File: config.mk
export PLATFORM = asap7
export DESIGN_NAME = subtractor_clock
export DESIGN_NICKNAME = d
export VERILOG_FILES = /design/src/rtl/sub_pkg.sv /design/src/rtl/pipe_slice.sv /design/src/rtl/subtractor_clock.sv
export SDC_FILE = /design/constraint.sdc
export NUM_CORES = 1
export LEC_CHECK = 0
export ABC_AREA = 1
export CORE_MARGIN = 1
export CORE_UTILIZATION = 50
export CORNER = WC
export DETAILED_ROUTE_END_ITERATION = 10
export DONT_BUFFER_PORTS = 1
export GPL_TIMING_DRIVEN = 1
export MAX_ROUTING_LAYER = M5
export PLACE_DENSITY = 0.66
export SETUP_SLACK_MARGIN = 40.0
export SLEW_MARGIN = 5
export SYNTH_ARGS = -nofsm -noshare
export SYNTH_HDL_FRONTEND = slang
export SYNTH_HIERARCHICAL = 1
export SYNTH_MINIMUM_KEEP_SIZE = 0
export SYNTH_SLANG_ARGS = --single-unit
File: constraint.sdc
# times in ps, capacitances in fF
create_clock -name iCLK -period 920 [get_ports iCLK]
set_input_delay 184 -clock iCLK [delete_from_list [all_inputs] [get_ports iCLK]]
set_output_delay 184 -clock iCLK [all_outputs]
set_load 10 [all_outputs]
File: src/rtl/sub_pkg.sv
// Shared constants and arithmetic helpers for the registered subtractor.
// Helpers work on 32-bit zero-extended operands; callers keep the low bits they need.
package sub_pkg;
  localparam int SUB_WL_DEF = 4;
  localparam int SUB_MAX_W  = 32;

  // Exact difference of two zero-extended unsigned operands; bit 32 is the sign.
  function automatic logic [32:0] sub_diff(input logic [31:0] a, input logic [31:0] b);
    return {1'b0, a} - {1'b0, b};
  endfunction

  // Magnitude of an exact 33-bit two's-complement difference.
  function automatic logic [31:0] sub_mag(input logic [32:0] d);
    return d[32] ? (~d[31:0] + 32'd1) : d[31:0];
  endfunction
endpackage

File: src/rtl/pipe_slice.sv
// Generic valid/data pipeline register: valid follows in_vld on ld, data loads only with valid.
// Latency 1; ld is the stage-advance qualifier computed by the owner.
module pipe_slice #(
  parameter int W = 8
) (
  input  logic         iCLK,
  input  logic         iRSTn,
  input  logic         ld,
  input  logic         in_vld,
  input  logic [W-1:0] in_dat,
  output logic         q_vld,
  output logic [W-1:0] q_dat
);
  always_ff @(posedge iCLK or negedge iRSTn) begin
    if (!iRSTn) begin
      q_vld <= 1'b0;
      q_dat <= '0;
    end else if (ld) begin
      q_vld <= in_vld;
      if (in_vld) q_dat <= in_dat;
    end
  end
endmodule

File: src/rtl/subtractor_clock.sv
// Two-stage registered subtractor: (WL+1)-bit difference of unsigned operands, sign on oNEG.
// Latency 2 edges, one pair per clock; iREADY low stalls S2 then S1, iEN low freezes everything.
// SUBTRACTOR_ABS_EN: odata carries the magnitude (MSB 0) instead of the raw difference.
module subtractor_clock
  import sub_pkg::*;
#(
  parameter int WL = SUB_WL_DEF  // 2 <= WL < SUB_MAX_W
) (
  input  logic          iCLK,
  input  logic          iRSTn,
  input  logic          iEN,
  input  logic          iVALID,
  output logic          oREADY,
  input  logic [WL-1:0] idata1,
  input  logic [WL-1:0] idata2,
  output logic          oVALID,
  input  logic          iREADY,
  output logic [WL:0]   odata,
  output logic          oNEG
);
  localparam int PADW = SUB_MAX_W - WL;

  logic            s1_v, s2_v, s1_adv, s2_adv;
  logic [2*WL-1:0] s1_dat;
  logic [WL+1:0]   s2_dat;

  assign s2_adv = ~s2_v | iREADY;
  assign s1_adv = ~s1_v | s2_adv;
  assign oREADY = iEN & s1_adv;
  assign oVALID = s2_v;

  pipe_slice #(.W(2*WL)) u_s1 (
    .iCLK(iCLK), .iRSTn(iRSTn), .ld(iEN & s1_adv),
    .in_vld(iVALID & oREADY), .in_dat({idata1, idata2}),
    .q_vld(s1_v), .q_dat(s1_dat)
  );

  logic [32:0]        full_diff;
  logic [PADW-1:0]    diff_unused;
  logic [WL:0]        diff;
  logic [WL:0]        res;

  assign full_diff = sub_diff({{PADW{1'b0}}, s1_dat[2*WL-1:WL]}, {{PADW{1'b0}}, s1_dat[WL-1:0]});
  assign {diff_unused, diff} = full_diff;

`ifdef SUBTRACTOR_ABS_EN
  logic [SUB_MAX_W-WL-1:0] mag_unused;
  logic [WL-1:0]           mag;
  assign {mag_unused, mag} = sub_mag(full_diff);
  assign res = {1'b0, mag};
`else
  assign res = diff;
`endif

  pipe_slice #(.W(WL+2)) u_s2 (
    .iCLK(iCLK), .iRSTn(iRSTn), .ld(iEN & s2_adv),
    .in_vld(s1_v), .in_dat({diff[WL], res}),
    .q_vld(s2_v), .q_dat(s2_dat)
  );

  assign odata = s2_dat[WL:0];
  assign oNEG  = s2_dat[WL+1];
endmodule
File: asap7_excerpts/config.mk
# Excerpt of asap7/config.mk
# The design's config.mk overrides what is set with ?=.
export DONT_USE_CELLS          = *x1p*_ASAP7* *xp*_ASAP7*
export DONT_USE_CELLS          += SDF* ICG*
export IO_PLACER_H             ?= M4
export IO_PLACER_V             ?= M5
export MIN_ROUTING_LAYER       ?= M2
export MIN_CLK_ROUTING_LAYER   ?= M4
export MAX_ROUTING_LAYER       ?= M7
File: asap7_excerpts/tech.lef
# Excerpt of asap7/lef/asap7_tech_1x_201209.lef
LAYER M2
  TYPE ROUTING ;
  DIRECTION HORIZONTAL ;
  WIDTH 0.018 ;
  PITCH 0.045 0.036 ;
END M2
LAYER M3
  TYPE ROUTING ;
  DIRECTION VERTICAL ;
  PITCH 0.036 ;
  WIDTH 0.018 ;
END M3
LAYER M4
  TYPE ROUTING ;
  DIRECTION HORIZONTAL ;
  PITCH 0.048 ;
  WIDTH 0.024 ;
END M4
LAYER M5
  TYPE ROUTING ;
  DIRECTION VERTICAL ;
  PITCH 0.048 ;
  WIDTH 0.024 ;
END M5
LAYER M6
  TYPE ROUTING ;
  DIRECTION HORIZONTAL ;
  PITCH 0.064 ;
  WIDTH 0.032 ;
END M6
LAYER M7
  TYPE ROUTING ;
  DIRECTION VERTICAL ;
  PITCH 0.064 ;
  WIDTH 0.032 ;
  TYPE ROUTING ;
  DIRECTION VERTICAL ;
END M7
# Excerpt of asap7/lef/asap7sc7p5t_28_R_1x_220121a.lef
SITE asap7sc7p5t
  CLASS CORE ;
  SIZE 0.054 BY 0.270 ;
END asap7sc7p5t
File: asap7_excerpts/setRC.tcl
# Excerpt of asap7/setRC.tcl
# kohm/um and fF/um, for estimates until the routed wires are extracted.
set_layer_rc -layer M2 -resistance 4.62311E-02 -capacitance 1.84542E-01
set_layer_rc -layer M3 -resistance 3.63251E-02 -capacitance 1.53955E-01
set_layer_rc -layer M4 -resistance 2.03083E-02 -capacitance 1.89434E-01
set_layer_rc -layer M5 -resistance 1.93005E-02 -capacitance 1.71593E-01
set_layer_rc -layer M6 -resistance 1.18619E-02 -capacitance 1.76146E-01
set_layer_rc -layer M7 -resistance 1.25311E-02 -capacitance 1.47030E-01
set_wire_rc -signal -resistance 3.23151E-02 -capacitance 1.73323E-01
set_wire_rc -clock -resistance 5.13971E-02 -capacitance 1.44549E-01
File: asap7_excerpts/cells.lib
/* Excerpt of the cell library that the flow read, with its values unchanged. Cells: for some kinds
   of gate, the type with the most total area after synthesis (run 1). It also covers part of the
   worst setup path after layout (run 1). Delay tables are given for some arcs of that path, cut to
   the rows and columns near its slews and loads. Where several tables fit an arc's edges, the
   slowest sets its delay; tables that set no delay on this path are left out. Units and nominal
   conditions, the same in each file, are given once. Everything else is left out. */
/* asap7/lib/NLDM/asap7sc7p5t_AO_RVT_SS_nldm_211120.lib.gz */
library (asap7sc7p5t_AO_RVT_SS_nldm_211120) {
  delay_model : table_lookup;
  capacitive_load_unit (1,ff);
  leakage_power_unit : "1pW";
  time_unit : "1ps";
  voltage_unit : "1V";
  nom_temperature : 100;
  nom_voltage : 0.63;
  operating_conditions (PVT_0P63V_100C) {
    process : 1;
    temperature : 100;
    voltage : 0.63;
  }
  lu_table_template (delay_template_7x7_x1) {
    variable_1 : input_net_transition;
    variable_2 : total_output_net_capacitance;
  }
  cell (AO21x2_ASAP7_75t_R) {
    area : 0.10206;
    pin (Y) {
      direction : output;
      function : "(A1 * A2) + (B)";
      max_capacitance : 92.16;
      timing () {
        related_pin : "B";
        timing_sense : positive_unate;
        timing_type : combinational;
        when : "(!A1 * A2)";
        cell_rise (delay_template_7x7_x1) {
          index_1 ("40, 80, 160, 320");
          index_2 ("23.04, 46.08");
          values ( \
            "104.816, 178.659", \
            "114.496, 188.282", \
            "128.126, 201.948", \
            "146.493, 220.4" \
          );
        }
      }
    }
    pin (A1) {
      direction : input;
      capacitance : 0.514953;
    }
    pin (A2) {
      direction : input;
      capacitance : 0.529686;
    }
    pin (B) {
      direction : input;
      capacitance : 0.530288;
    }
  }
  cell (AOI21x1_ASAP7_75t_R) {
    area : 0.11664;
    leakage_power () {
      value : 1808.77;
    }
    pin (Y) {
      direction : output;
      function : "(!A1 * !B) + (!A2 * !B)";
      max_capacitance : 23.04;
    }
    pin (A1) {
      direction : input;
      capacitance : 1.02945;
    }
    pin (A2) {
      direction : input;
      capacitance : 0.885352;
    }
    pin (B) {
      direction : input;
      capacitance : 1.06635;
    }
  }
}
/* asap7/lib/NLDM/asap7sc7p5t_INVBUF_RVT_SS_nldm_220122.lib.gz */
library (asap7sc7p5t_INVBUF_RVT_SS_nldm_211120) {
  lu_table_template (delay_template_7x7_x1) {
    variable_1 : input_net_transition;
    variable_2 : total_output_net_capacitance;
  }
  cell (INVx1_ASAP7_75t_R) {
    area : 0.04374;
    pin (Y) {
      direction : output;
      function : "!A";
      max_capacitance : 46.08;
      timing () {
        related_pin : "A";
        timing_sense : negative_unate;
        timing_type : combinational;
        cell_fall (delay_template_7x7_x1) {
          index_1 ("40, 80, 160");
          index_2 ("2.88, 5.76, 11.52, 23.04");
          values ( \
            "31.9242, 45.8725, 73.6283, 129.002", \
            "44.0278, 61.344, 89.3587, 144.255", \
            "60.0924, 84.6722, 119.795, 176.055" \
          );
        }
      }
    }
    pin (A) {
      direction : input;
      capacitance : 0.578766;
    }
  }
}
/* asap7/lib/NLDM/asap7sc7p5t_SEQ_RVT_SS_nldm_220123.lib */
library (asap7sc7p5t_SEQ_RVT_SS_nldm_220123) {
  lu_table_template (delay_template_7x7) {
    variable_1 : input_net_transition;
    variable_2 : total_output_net_capacitance;
  }
  cell (DFFASRHQNx1_ASAP7_75t_R) {
    area : 0.37908;
    leakage_power () {
      value : 4004.39;
    }
    pin (QN) {
      direction : output;
      function : "IQN";
      max_capacitance : 46.08;
      timing () {
        related_pin : "CLK";
        timing_sense : non_unate;
        timing_type : rising_edge;
        cell_rise (delay_template_7x7) {
          index_1 ("20, 40, 80, 160");
          index_2 ("1.44, 2.88, 5.76");
          values ( \
            "89.1247, 102.605, 124.919", \
            "96.0466, 109.524, 131.846", \
            "106.946, 120.426, 142.748", \
            "122.371, 135.837, 158.144" \
          );
        }
      }
    }
    pin (CLK) {
      direction : input;
      capacitance : 0.433982;
    }
    pin (D) {
      direction : input;
      capacitance : 0.527811;
    }
    pin (RESETN) {
      direction : input;
      capacitance : 0.704025;
    }
    pin (SETN) {
      direction : input;
      capacitance : 1.02641;
    }
    ff (IQN,IQNN) {
      clear : "!SETN";
      clocked_on : "CLK";
      next_state : "!D";
      preset : "!RESETN";
    }
  }
}
/* asap7/lib/NLDM/asap7sc7p5t_SIMPLE_RVT_SS_nldm_211120.lib.gz */
library (asap7sc7p5t_SIMPLE_RVT_SS_nldm_211120) {
  lu_table_template (delay_template_7x7_x1) {
    variable_1 : input_net_transition;
    variable_2 : total_output_net_capacitance;
  }
  cell (AND2x2_ASAP7_75t_R) {
    area : 0.08748;
    pin (Y) {
      direction : output;
      function : "(A * B)";
      max_capacitance : 92.16;
      timing () {
        related_pin : "B";
        timing_sense : positive_unate;
        timing_type : combinational;
        cell_rise (delay_template_7x7_x1) {
          index_1 ("40, 80, 160");
          index_2 ("11.52, 23.04, 46.08");
          values ( \
            "73.6516, 110.788, 184.788", \
            "83.3068, 120.4, 194.307", \
            "96.362, 133.583, 207.427" \
          );
        }
      }
    }
    pin (A) {
      direction : input;
      capacitance : 0.447496;
    }
    pin (B) {
      direction : input;
      capacitance : 0.490388;
    }
  }
  cell (NAND2x1_ASAP7_75t_R) {
    area : 0.08748;
    pin (Y) {
      direction : output;
      function : "(!A) + (!B)";
      max_capacitance : 46.08;
      timing () {
        related_pin : "A";
        timing_sense : negative_unate;
        timing_type : combinational;
        cell_rise (delay_template_7x7_x1) {
          index_1 ("40, 80, 160");
          index_2 ("0.72, 1.44");
          values ( \
            "27.0473, 32.5429", \
            "36.5192, 44.0199", \
            "49.6106, 59.9014" \
          );
        }
      }
    }
    pin (A) {
      direction : input;
      capacitance : 0.924899;
    }
    pin (B) {
      direction : input;
      capacitance : 0.924444;
    }
  }
  cell (NAND3x1_ASAP7_75t_R) {
    area : 0.16038;
    leakage_power () {
      value : 1108.92;
    }
    pin (Y) {
      direction : output;
      function : "(!A) + (!B) + (!C)";
      max_capacitance : 46.08;
    }
    pin (A) {
      direction : input;
      capacitance : 1.2053;
    }
    pin (B) {
      direction : input;
      capacitance : 1.17111;
    }
    pin (C) {
      direction : input;
      capacitance : 1.11928;
    }
  }
}
=== Word level (Yosys, flattened, before mapping) ===
Index checks and enable logic that the tools add are counted.

* Register bits after elaboration: 15
* Bits of input ports: 13
* Output and inout port bits: 8
* Word-level logic and storage cells: 14

* $add $sub $neg: 1
* Bitwise logic cells: 7
* Reduce and logical (&&, ||, !) cells: 2

{| class="wikitable"
|+ Operators by type and width
! kind !! count
|-
| 4-bit by 4-bit subtractor with 5-bit output || 1
|-
| 2-bit AND reduction || 2
|-
| 1-bit AND || 3
|-
| 1-bit NOT || 2
|-
| 1-bit OR || 2
|}

=== Logic depth before layout (Yosys ltp) ===
Gate-level depths: netlist (run 1).

* Word-level depth: 6
* Gate-level depth with buffers: 9
* Depth with buffers taken out: 9

=== Cells and area by module ===
The synthesis (run 1) kept the hierarchy.

{| class="wikitable"
|+ Modules (own cells, without submodules)
! module !! times used !! cells an instance !! area an instance (µm²) !! sequential area each (µm²)
|-
| pipe_slice (u_s1) || 1 || 57 || 8.442 || 3.412
|-
| pipe_slice (u_s2) || 1 || 45 || 6.692 || 2.654
|-
| subtractor_clock || 1 || 28 || 2.901 || 0.000
|}

=== Least setup slack after synthesis (run 1) ===
No wires, ideal clock.

* Path type: in2out
* Start point: input iREADY
* End point: output oREADY
* Data arrival time: 348.1 ps
* Data required time: 736.0 ps
* Setup slack: 387.9 ps
* Cell stages on the path: 4
* Buffers on the path: 0
* Path through: INVx1 NAND2x1 AND2x2 AO21x1

* Longest elaborated chain between the ends: 3

{| class="wikitable"
|+ RTL lines
! item !! RTL line !! text
|-
| from (decl) || subtractor_clock.sv:17 || <nowiki>input logic iREADY,</nowiki>
|-
| 1-bit OR || subtractor_clock.sv:27 || <nowiki>assign s2_adv = ~s2_v | iREADY;</nowiki>
|-
| 1-bit OR || subtractor_clock.sv:28 || <nowiki>assign s1_adv = ~s1_v | s2_adv;</nowiki>
|-
| 1-bit AND || subtractor_clock.sv:29 || <nowiki>assign oREADY = iEN & s1_adv;</nowiki>
|-
| to (decl) || subtractor_clock.sv:13 || <nowiki>output logic oREADY,</nowiki>
|}

No other way between the ends.

=== Worst setup path in the final report (run 1) ===
* Start point: register u_s2.q_vld
* End point: output oREADY

* Longest elaborated chain between the ends: 4

{| class="wikitable"
|+ RTL lines
! item !! RTL line !! text
|-
| from (decl) || pipe_slice.sv:11 || <nowiki>output logic q_vld,</nowiki>
|-
| from (signal assigned) || pipe_slice.sv:19 || <nowiki>q_vld <= in_vld;</nowiki>
|-
| 1-bit NOT || subtractor_clock.sv:27 ||
|-
| 1-bit OR || subtractor_clock.sv:27 ||
|-
| 1-bit OR || subtractor_clock.sv:28 ||
|-
| 1-bit AND || subtractor_clock.sv:29 ||
|}

No other way between the ends.

=== Use of the excerpt's cells after synthesis (run 1) ===
{| class="wikitable"
|+ Cells by type
! library cell !! count !! area (µm²)
|-
| DFFASRHQNx1 || 16 || 6.065
|-
| NAND3x1 || 14 || 2.245
|-
| AOI21x1 || 15 || 1.750
|-
| INVx1 || 32 || 1.400
|-
| NAND2x1 || 14 || 1.225
|-
| AND2x2 || 1 || 0.087
|-
| other types (16) || 38 || 5.263
|-
| all cells || 130 || 18.035
|}

=== Worst setup path after layout (run 1), arc by arc ===
Loads are pin plus wire capacitance. Wire resistance can move a delay away from a plain table lookup.

* Path type: reg2out
* Launch clock arrival: 64.0 ps

{| class="wikitable"
|+ Arcs
! library cell !! pins !! transitions !! wire delay to the input (ps) !! slew at the input (ps) !! fanout !! load capacitance (fF) !! arc delay (ps)
|-
| DFFASRHQNx1 || CLK->QN || rise->rise || 0.0 || 42.7 || 2 || 1.66 || 98.8
|-
| INVx1 || A->Y || rise->fall || 0.0 || 44.8 || 2 || 11.13 || 73.0
|-
| NAND2x1 || A->Y || fall->rise || 0.8 || 122.4 || 2 || 1.15 || 48.8
|-
| AND2x2 || B->Y || rise->rise || 0.1 || 52.3 || 15 || 16.85 || 92.0
|-
| AO21x2 || B->Y || rise->rise || 3.0 || 133.8 || 19 || 31.73 || 148.6
|}

* Data arrival time: 531.8 ps
* Data required time: 736.0 ps
* Setup slack: 204.2 ps

==> results of run 1 <==
-- state kept, by name, indices dropped and copies added, names as in the netlist --
register	flops
u_s1/q_dat	8
u_s2/q_dat	6
u_s1/q_vld	1
u_s2/q_vld	1
-- power groups by stage --
| stage | Sequential, W | Combinational (W) | Clock [W] |
|---|---|---|---|
| floorplan | 0.0000254 | 0.0000442 | 0 |
| CTS | 0.0000254 | 0.0000428 | 0.00000762 |
| finish | 0.0000253 | 0.0000423 | 0.00000741 |
| detailed placement | 0.0000258 | 0.0000427 | 0 |
| global route | 0.0000257 | 0.0000444 | 0.00000811 |
| global placement | 0.0000258 | 0.0000422 | 0 |
-- cell usage after synthesis --
cell type / n / area share
AND2x2: 1 / 0.0049
AO21x1: 2 / 0.0097
AOI21x1: 15 / 0.097
AOI22x1: 1 / 0.0081
BUFx12f: 6 / 0.087
BUFx2: 1 / 0.0040
BUFx6f: 2 / 0.016
DFFASRHQNx1: 16 / 0.34
FAx1: 1 / 0.011
INVx1: 32 / 0.078
INVx2: 6 / 0.019
NAND2x1: 14 / 0.068
NAND2x2: 5 / 0.040
NAND3x1: 14 / 0.12
NOR2x1: 2 / 0.0097
NOR2x2: 1 / 0.0081
OA211x2: 1 / 0.0065
OAI21x1: 2 / 0.013
OAI22x1: 1 / 0.0081
TIEHIx1: 2 / 0.0049
XOR2x1: 1 / 0.0097
XOR2x2: 4 / 0.036
-- worst max-delay path, cell delays in order, from the launching register on --
cell and delay, ps:
DFFASRHQNx1 99, INVx1 73, NAND2x1 49, AND2x2 92, AO21x2 149
-- logic make-up (layout without fill, tap and decap cells) --
group | after synthesis | count (layout) | share of synthesized area
buffers and inverters | 47 | 41 | 0.205
AND/OR/NAND/NOR | 37 | 37 | 0.255
AO/OA/AOI/OAI | 22 | 22 | 0.142
flip-flops | 16 | 16 | 0.336
XOR/XNOR | 5 | 5 | 0.0453
other | 2 | 16 | 0.00485
adder cells (fa/ha/maj) | 1 | 1 | 0.0113
-- final cells by class --
type / instances / area, sq um
multi-input combinational: 65 / 8.21
sequential: 16 / 6.07
inverter: 38 / 1.75
tie: 16 / 0.700
fill: 202 / 15.5
tap: 42 / 1.22
clock buffer: 3 / 0.219
-- through the flow --
stage               hold WS (ps)  instances  instance area, sq um   util
global placement            82.1        177                  17.9  0.533
CTS                         76.2        180                  18.2  0.539
global route                71.8        180                  18.2  0.539
finish                      78.1        180                  18.2  0.539
floorplan                   79.2        144                  18.6      -
detailed placement          83.7        177                  17.9  0.533
-- final timing paths --
kind / start / end / slack (ps) / cells past startpoint
min: iRSTn / u_s2/q_dat[5] / 78 / 0
max: u_s2/q_vld / oREADY / 204 / 4
min in group iCLK: u_s2/q_vld / u_s2/q_vld / 82 / 1
max in group asynchronous: iRSTn / u_s2/q_dat[2] / 820 / 0
max reg2reg: u_s2/q_vld / u_s1/q_dat[4] / 353 / 6
min reg2reg: u_s2/q_vld / u_s2/q_vld / 82 / 1
-- metal layers --
metal  vias to the layer above  global-route usage
M7                           -                   -
M6                           0                   -
M5                           0              0.0303
M4                          13              0.0132
M3                          31              0.0819
M2                         461              0.0908
M1                         377                   -
==> metrics, run 1 <==
status=complete, no violations; commonest cells after routing, fill and taps aside=INVx1, DFFASRHQNx1, TIEHIx1, AOI21x1; flops & latches, synth=16; Top Metal Used=M5; Routed M4 length=9 um; Sw Share=0.519; M3 routed WL=97 um; Slew HR=0.230; Cells after Synth=130; port buffer count=0; Antenna Diode Count=0; clk sinks=16; Total Neg Setup Slack=0 ps; die area=64.1 sq um; via count=882; CTS Hold Bufs=0; Placement Rows=21; Crit. End Element=primary output; largest net degree at the start of global routing=20; DRT iter0 DRCs=11; post-CTS setup-driven buffer insertion count=0; Worst Setup Path Type=flip-flop to primary output; Slew @ Worst Pin=246 ps; clock latency on the worst-skew pair=64 ps; Die Width=8.01 um; Core Area=33.7 sq um; root buf cell=BUFx2; Final Setup Violations=0; FMAX=1400 MHz; Total GRT Usage=0.0570; Worst Setup Start Kind=flip-flop; wl on M2=81 um; total power after layout=0.0000749 W; Clock Pin Slew Worst Setup and Hold Paths=43 ps; DRC=0; Final period util=0.778; HPWL Detailed=163 um; Clock Skews=5.77 ps; Logic pwr share=0.564; Max FO, Critical Path=19; first-pass GRT wire length=363 um; Hold Crit Class=input port to async pin; post-synthesis area per instance=0.139 sq um; Routed WL=203 um; P&R area growth vs syn=0.730%; first-pass detailed-route iteration total=2; routability cong.=0.490; CTS tree=built; RSZ-0062 raised after global routing=no; CP required=736 ps; worst setup margin=204 ps; Post-DRT Antenna Nets=0; synthesized area=18.0 sq um; Die H=8.01 um; Place WS=277 ps; Final Hold Fails=0; most common cell after layout, fill and taps aside=INVx1; Yosys warnings=34; Yosys cell types=22; htree depth=1; Max clock buf depth=2; Starting Density=0.535; sequential share of power=0.337; clock share of power=0.099; Internal=0.0000359 W; P_leak=124 nW; Worst VDD drop=0.895 mV; share of cells above drive strength 1=0.159; DR vias/cell=4.90; post-CTS sizing=0; Max Slew Vio Count=0; CTS Buf Count=3; vias in the first global route=892; total grt overflow=0; min cycle time layout=716 ps; routed len/inst=1.13 um; IO Pins=21; PwrDens=4120 nW/um^2; NumNets Final=154; sequential area share after synthesis=0.336; number of max-cap violations=0; Psw=0.0000389 W; crit path DAT=532 ps
Note: power is estimated with default switching activity, not from simulation.
==> run 2: changes to the inputs <==
--- a/config.mk
+++ b/config.mk
@@ -5,7 +5,7 @@
 export SDC_FILE = /design/constraint.sdc
 export NUM_CORES = 1
 export LEC_CHECK = 0
-export ABC_AREA = 1
+export ABC_AREA = 0
 export CORE_MARGIN = 1
 export CORE_UTILIZATION = 50
 export CORNER = WC
@@ -13,7 +13,7 @@
 export DONT_BUFFER_PORTS = 1
 export GPL_TIMING_DRIVEN = 1
 export MAX_ROUTING_LAYER = M5
-export PLACE_DENSITY = 0.66
+export PLACE_DENSITY = 0.68
 export SETUP_SLACK_MARGIN = 40.0
 export SLEW_MARGIN = 5
 export SYNTH_ARGS = -nofsm -noshare
==> constraint.sdc (replaced) <==
# times in ps, capacitances in fF
create_clock -name iCLK -period 605 [get_ports iCLK]
set_input_delay 121 -clock iCLK [delete_from_list [all_inputs] [get_ports iCLK]]
set_output_delay 121 -clock iCLK [all_outputs]
set_load 10 [all_outputs]
==> run 2 against run 1 <==
Net effect: die area shrank 17%; synthesized area shrank 22%; hold slack lost 62 ps; first-iteration DRC count shrank 36%; critical path type unchanged; largest cell class is now sequential cells; highest routed layer unchanged.
==> metrics, run 2 <==
Logic pwr share=0.517 (-0.047); Placement Rows=19 (-9.5%); Starting Density=0.520 (-0.0151); cell with the most instances after synthesis=INVx1; Internal=0.0000535 W (+49%); Routed M4 length=15 um (+67%); Worst Setup Start Kind=flip-flop; Cells after Synth=98 (-25%); number of max-cap violations=0 (unchanged); Die Width=7.29 um (-9.0%); Synth Flop Type=DFFASRHQNx1; DRT iter0 DRCs=7 (-4); via count=785 (-11%); root buf cell=BUFx2; CTS tree=built; clock share of power=0.114 (+0.015); M3 Resource Use GR=0.117 (+0.0353); clock latency on the worst-skew pair=63 ps (about the same); Routed WL=189 um (-6.9%); Fillers=163 (-19%); vias in the first global route=834 (-6.5%); DR vias/cell=5.23 (+6.8%); Top reg by flops=u_s1/q_dat; Final Hold Fails=0 (unchanged); Core Area=26.9 sq um (-20%); HPWL Detailed=161 um (-1.2%); FMAX=1960 MHz; Worst VDD drop=3.39 mV (+280%); Yosys cell types=21 (-4.5%); DRC=0 (unchanged); first-pass detailed-route iteration total=2 (unchanged); first-pass GRT wire length=339 um (-6.6%); Total GRT Usage=0.0670 (+0.0101); Hold Crit Class=input port to async pin; async set-reset flop share out of synthesis=1.00 (unchanged); top cells by count, synth=INVx1, AO21x2, DFFASRHQNx1; P&R area growth vs syn=8.55%; max reg flops=8 (unchanged); Final Setup Violations=0 (unchanged); grt M2 use=0.0849 (-0.00587); routability cong.=0.508 (+3.6%); post-synthesis area per instance=0.143 sq um (+2.8%); CTS Buf Count=3 (unchanged); clk sinks=16 (unchanged); commonest cells after routing, fill and taps aside=INVx1, AO21x2, DFFASRHQNx1, TIEHIx1, AOI21x1; Max Slew Vio Count=0 (unchanged); P_leak=119 nW (-4.4%); Antenna Diode Count=0 (unchanged); CTS Hold Bufs=0 (unchanged); post-CTS sizing=0 (unchanged); Slew HR=0.495 (+0.265); synthesized area=14.0 sq um (-22%); Clock Skews=5.04 ps (-0.730 ps); sequential share of power=0.369 (+0.032); Psw=0.0000443 W (+14%); Slew @ Worst Pin=162 ps (-84.9 ps); flops & latches, synth=16 (unchanged); wl on M2=64 um (-21%); total grt overflow=0 (unchanged); worst setup margin=95.6 ps (-109 ps); CP required=484 ps (-252 ps); slowest CP cell=DFFASRHQNx1; routed len/inst=1.26 um (+12%); post-CTS setup-driven buffer insertion count=0 (unchanged); Die H=7.29 um (-9.0%); Clock Pin Slew Worst Setup and Hold Paths=42 ps (about the same); Synth area leader=DFFASRHQNx1; Post-DRT Antenna Nets=0 (unchanged); top-area cell type share of the netlist area=0.434 (+0.0975); PwrDens=6450 nW/um^2 (+56%); crit path DAT=388 ps (-143 ps); Place WS=174 ps (-103 ps); M3 routed WL=96 um (-1.0%); Critical Path Most Common Cell=INVx1; Largest regs=u_s1/q_dat (8), u_s2/q_dat (6); Worst Setup Path Type=flip-flop to primary output; Sw Share=0.453 (-0.0661); Final period util=0.842; IO Pins=21 (unchanged); htree depth=1 (unchanged); Post-Place Cell Area=15.0 sq um (-17%); largest net degree at the start of global routing=17 (-15%); Max FO, Critical Path=11 (-8); status=complete, no violations; delay of the slowest critical-path stage=92 ps (-57 ps); Total Neg Setup Slack=0 ps (unchanged); cell family with most CP delay=simple AND/OR/NAND/NOR gates; Yosys warnings=34 (unchanged); Buf/Inv on CP=2 (+1); Synth area leaders=DFFASRHQNx1, AO21x2, AOI21x1, INVx1, BUFx12f; GR Util M4=0.0219 (+0.00873); most common cell after layout, fill and taps aside=INVx1; sequential area share after synthesis=0.434 (+0.0975); gr busiest metal=M3; port buffer count=0 (unchanged); min cycle time layout=509 ps; share of cells above drive strength 1=0.304 (+0.144); Max clock buf depth=2 (unchanged); die area=53.1 sq um (-17%); crit-path cells=INVx1 -> INVx1 -> OR3x1 -> AND2x2; Crit. End Element=primary output; Final Instance Area=15.2 sq um (-16%); RSZ-0062 raised after global routing=no; total power after layout=0.0000979 W (+31%); NumNets Final=128 (-17%)
-- run 2: cell count changes in the layout (fill, tap and decap cells not counted), moves of 5 or more --
| cell | change |
|---|---|
| AO21x2 | +15 |
| NAND2x1 | -14 |
| NAND3x1 | -14 |
| INVx1 | -7 |
| INVx2 | -5 |
| NAND2x2 | -5 |
-- run 2: path summary, 6_finish.rpt --
path                               start             to  slack, ps  cells after the start
max reg2reg                   u_s1/q_vld  u_s1/q_dat[1]        170                      6
max                           u_s1/q_vld         oREADY         96                      4
min reg2reg                u_s1/q_dat[0]  u_s1/q_dat[0]        108                      2
min                                iRSTn  u_s2/q_dat[5]         16                      0
min in group iCLK              idata1[0]  u_s1/q_dat[4]         60                      1
max in group asynchronous          iRSTn  u_s2/q_dat[1]        568                      0
-- run 2: power groups by stage --
stage / logic (W) / registers [W] / clock network [W]
3_5_place_dp: 0.0000511 / 0.0000370 / 0
5_1_grt: 0.0000527 / 0.0000368 / 0.0000122
2_1_floorplan: 0.0000503 / 0.0000362 / 0
3_3_place_gp: 0.0000506 / 0.0000369 / 0
6_report: 0.0000506 / 0.0000361 / 0.0000112
4_1_cts: 0.0000511 / 0.0000364 / 0.0000113
-- run 2: logic make-up after synthesis --
| group | Yosys count | synth area share |
|---|---|---|
| fa+ha+maj | 3 | 0.0334 |
| xor+xnor | 5 | 0.0584 |
| other cells | 2 | 0.00626 |
| simple gates | 8 | 0.0584 |
| buf+inv | 30 | 0.141 |
| flops | 16 | 0.434 |
| compound gates | 34 | 0.269 |
-- run 2: layer usage --
layer	vias up	share of wire
M1	313	-
M2	422	0.34
M3	35	0.51
M4	15	0.079
M5	0	0.063
M6	0	0
M7	-	0
-- run 2: layout make-up --
type,instances,area [sq um],share of cell area
Clock buffer,3,0.219,0.0144
Inverter,26,1.15,0.0759
Multi-Input combinational cell,50,5.86,0.386
Sequential cell,16,6.07,0.400
Tap cell,38,1.11,0.0730
Tie cell,16,0.700,0.0461
Timing Repair Buffer,1,0.0729,0.00480
-- run 2: stage by stage --
step | hold slack (ps) | instances | util
after CTS | 15.1 | 150 | 0.565
final | 15.7 | 150 | 0.565
after detailed placement | 93.1 | 147 | 0.557
after global routing | 10.3 | 150 | 0.565
after floorplan | 92.8 | 112 | -
after global placement | 93.2 | 147 | 0.557
==> run 3: changes to the inputs <==
--- a/config.mk
+++ b/config.mk
@@ -13,7 +13,7 @@
 export DONT_BUFFER_PORTS = 1
 export GPL_TIMING_DRIVEN = 1
 export MAX_ROUTING_LAYER = M5
-export PLACE_DENSITY = 0.68
+export PLACE_DENSITY = 0.66
 export SETUP_SLACK_MARGIN = 40.0
 export SLEW_MARGIN = 5
 export SYNTH_ARGS = -nofsm -noshare
==> constraint.sdc (replaced) <==
# times in ps, capacitances in fF
create_clock -name iCLK -period 480 [get_ports iCLK]
set_input_delay 96 -clock iCLK [delete_from_list [all_inputs] [get_ports iCLK]]
set_output_delay 96 -clock iCLK [all_outputs]
set_load 10 [all_outputs]
==> run 3 against run 2 <==
Net effect: sequential share of layout area decreased by 1.5 points; cell count up 4.0%; core utilization grew 2.3 points; critical path type unchanged; critical endpoint unchanged.
==> metrics, run 3 (same netlist as run 2, synthesis figures left out) <==
vias in the first global route=859 (+3.0%); max reg flops=8 (unchanged); port buffer count=0 (unchanged); via count=781 (-0.51%); NumNets Final=134 (+4.7%); FMAX=2370 MHz; Final Setup Violations=0 (unchanged); Clock Skews=4.57 ps (-0.468 ps); CP required=384 ps (-100 ps); routability cong.=0.520 (+2.5%); most common cell after layout, fill and taps aside=INVx1; Final Instance Area=15.8 sq um (+4.0%); Core Area=26.9 sq um (unchanged); Multi-input gate area=5.95 sq um (+1.5%); worst setup margin=58.7 ps (-36.9 ps); Final Hold Fails=0 (unchanged); Cells after DPL=149 (+1.4%); Worst Setup Start Kind=flip-flop; P_leak=129 nW (+8.9%); first-pass detailed-route iteration total=2 (unchanged); htree depth=1 (unchanged); root buf cell=BUFx2; Hold Crit Class=input port to async pin; Max Slew Vio Count=0 (unchanged); Total GRT Usage=0.0642 (-0.00288); total grt overflow=0 (unchanged); Antenna Diode Count=0 (unchanged); min cycle time layout=421 ps; DRC=0 (unchanged); Total Neg Setup Slack=0 ps (unchanged); total power after layout=0.000124 W (+27%); Max clock buf depth=2 (unchanged); largest net degree at the start of global routing=17 (unchanged); CTS tree=built; Place WS=98.6 ps (-75.5 ps); routed len/inst=1.16 um (-7.9%); IO Pins=21 (unchanged); Die Width=7.29 um (unchanged); share of cells above drive strength 1=0.347 (+0.0439); DRT iter0 DRCs=13 (+6); HPWL Detailed=153 um (-4.5%); RSZ-0062 raised after global routing=no; Top reg by flops=u_s1/q_dat; Slew HR=0.512 (+0.0168); status=complete, no violations; final std cells w/o fill=156 (+4.0%); Worst VDD drop=4.41 mV (+30%); number of max-cap violations=0 (unchanged); crit path DAT=325 ps (-63 ps); commonest cells after routing, fill and taps aside=INVx1, AO21x2, DFFASRHQNx1, TIEHIx1, AOI21x1; Placement Rows=19 (unchanged); clock latency on the worst-skew pair=62 ps (about the same); Fillers=164 (+0.61%); clk sinks=16 (unchanged); M3 routed WL=90 um (-6.3%); wl on M2=64 um (unchanged); Clock Pin Slew Worst Setup and Hold Paths=40 ps (about the same); CTS Buf Count=3 (unchanged); Routed M4 length=16 um (+6.7%); Routed WL=181 um (-4.2%); Crit. End Element=primary output; Starting Density=0.520 (unchanged); Final period util=0.878; Slew @ Worst Pin=156 ps (-5.39 ps); Max FO, Critical Path=4 (-7); Worst Setup Path Type=flip-flop to primary output; Post-Place Cell Area=15.2 sq um (+1.6%); PwrDens=7880 nW/um^2 (+22%); die area=53.1 sq um (unchanged); P&R area growth vs syn=12.9%; Die H=7.29 um (unchanged); Largest regs=u_s1/q_dat (8), u_s2/q_dat (6); Post-DRT Antenna Nets=0 (unchanged); DR vias/cell=5.01 (-4.3%); Register Area=6.07 sq um (unchanged); first-pass GRT wire length=334 um (-1.5%)
[run 3: timing repair]
item,CTS,global route
pin swaps,0,1
endpoints found under the setup margin,1,1
gates resized for setup,1,1
hold buffers,1,0
setup buffers,0,3
endpoints found under the hold margin,16,0
cloned,0,0
[run 3: stage by stage]
stage | hold WS, ps | util
floorplan | 67.8 | -
global placement | 68.3 | 0.565
detailed placement | 68.3 | 0.565
CTS | 34.5 | 0.578
global route | 31.4 | 0.588
finish | 36.0 | 0.588
[run 3: routing by layer]
layer	vias to the layer above	GRT usage	part of all wire
M7	-	-	0
M6	0	-	0
M5	0	0.0199	0.055
M4	12	0.0252	0.088
M3	26	0.109	0.50
M2	419	0.0861	0.35
M1	324	-	-
[run 3: path summary, 6_finish.rpt]
path / cells after the start / from / slack (ps) / to
hold reg to reg: 2 / u_s1/q_dat[0] / 108 / u_s1/q_dat[0]
setup reg to reg: 6 / u_s1/q_dat[4] / 97 / u_s2/q_dat[2]
min in group iCLK: 1 / idata2[0] / 37 / u_s1/q_dat[0]
max in group asynchronous: 1 / iRSTn / 413 / u_s1/q_dat[4]
setup / recovery: 5 / u_s2/q_vld / 59 / oREADY
hold / removal: 1 / iRSTn / 36 / u_s2/q_dat[3]
[run 3: power by group]
| group | internal, W | switching (W) |
|---|---|---|
| sequential | 0.0000390 | 0.00000634 |
| clock | 0.00000504 | 0.00000880 |
| combinational | 0.0000243 | 0.0000408 |
[run 3: worst max-delay path: stages, from the launching register on]
cell,delay (ps)
DFFASRHQNx1,99
INVx2,18
INVx1,17
OR3x1,52
AND2x6,42
BUFx6f,34
[run 3: layout make-up]
type / count / share of cell area
Inverter: 26 / 0.0739
Sequential cell: 16 / 0.384
Clock buffer: 3 / 0.0139
Multi-Input combinational cell: 50 / 0.377
Tap cell: 38 / 0.0702
Timing Repair Buffer: 7 / 0.0369
Tie cell: 16 / 0.0443
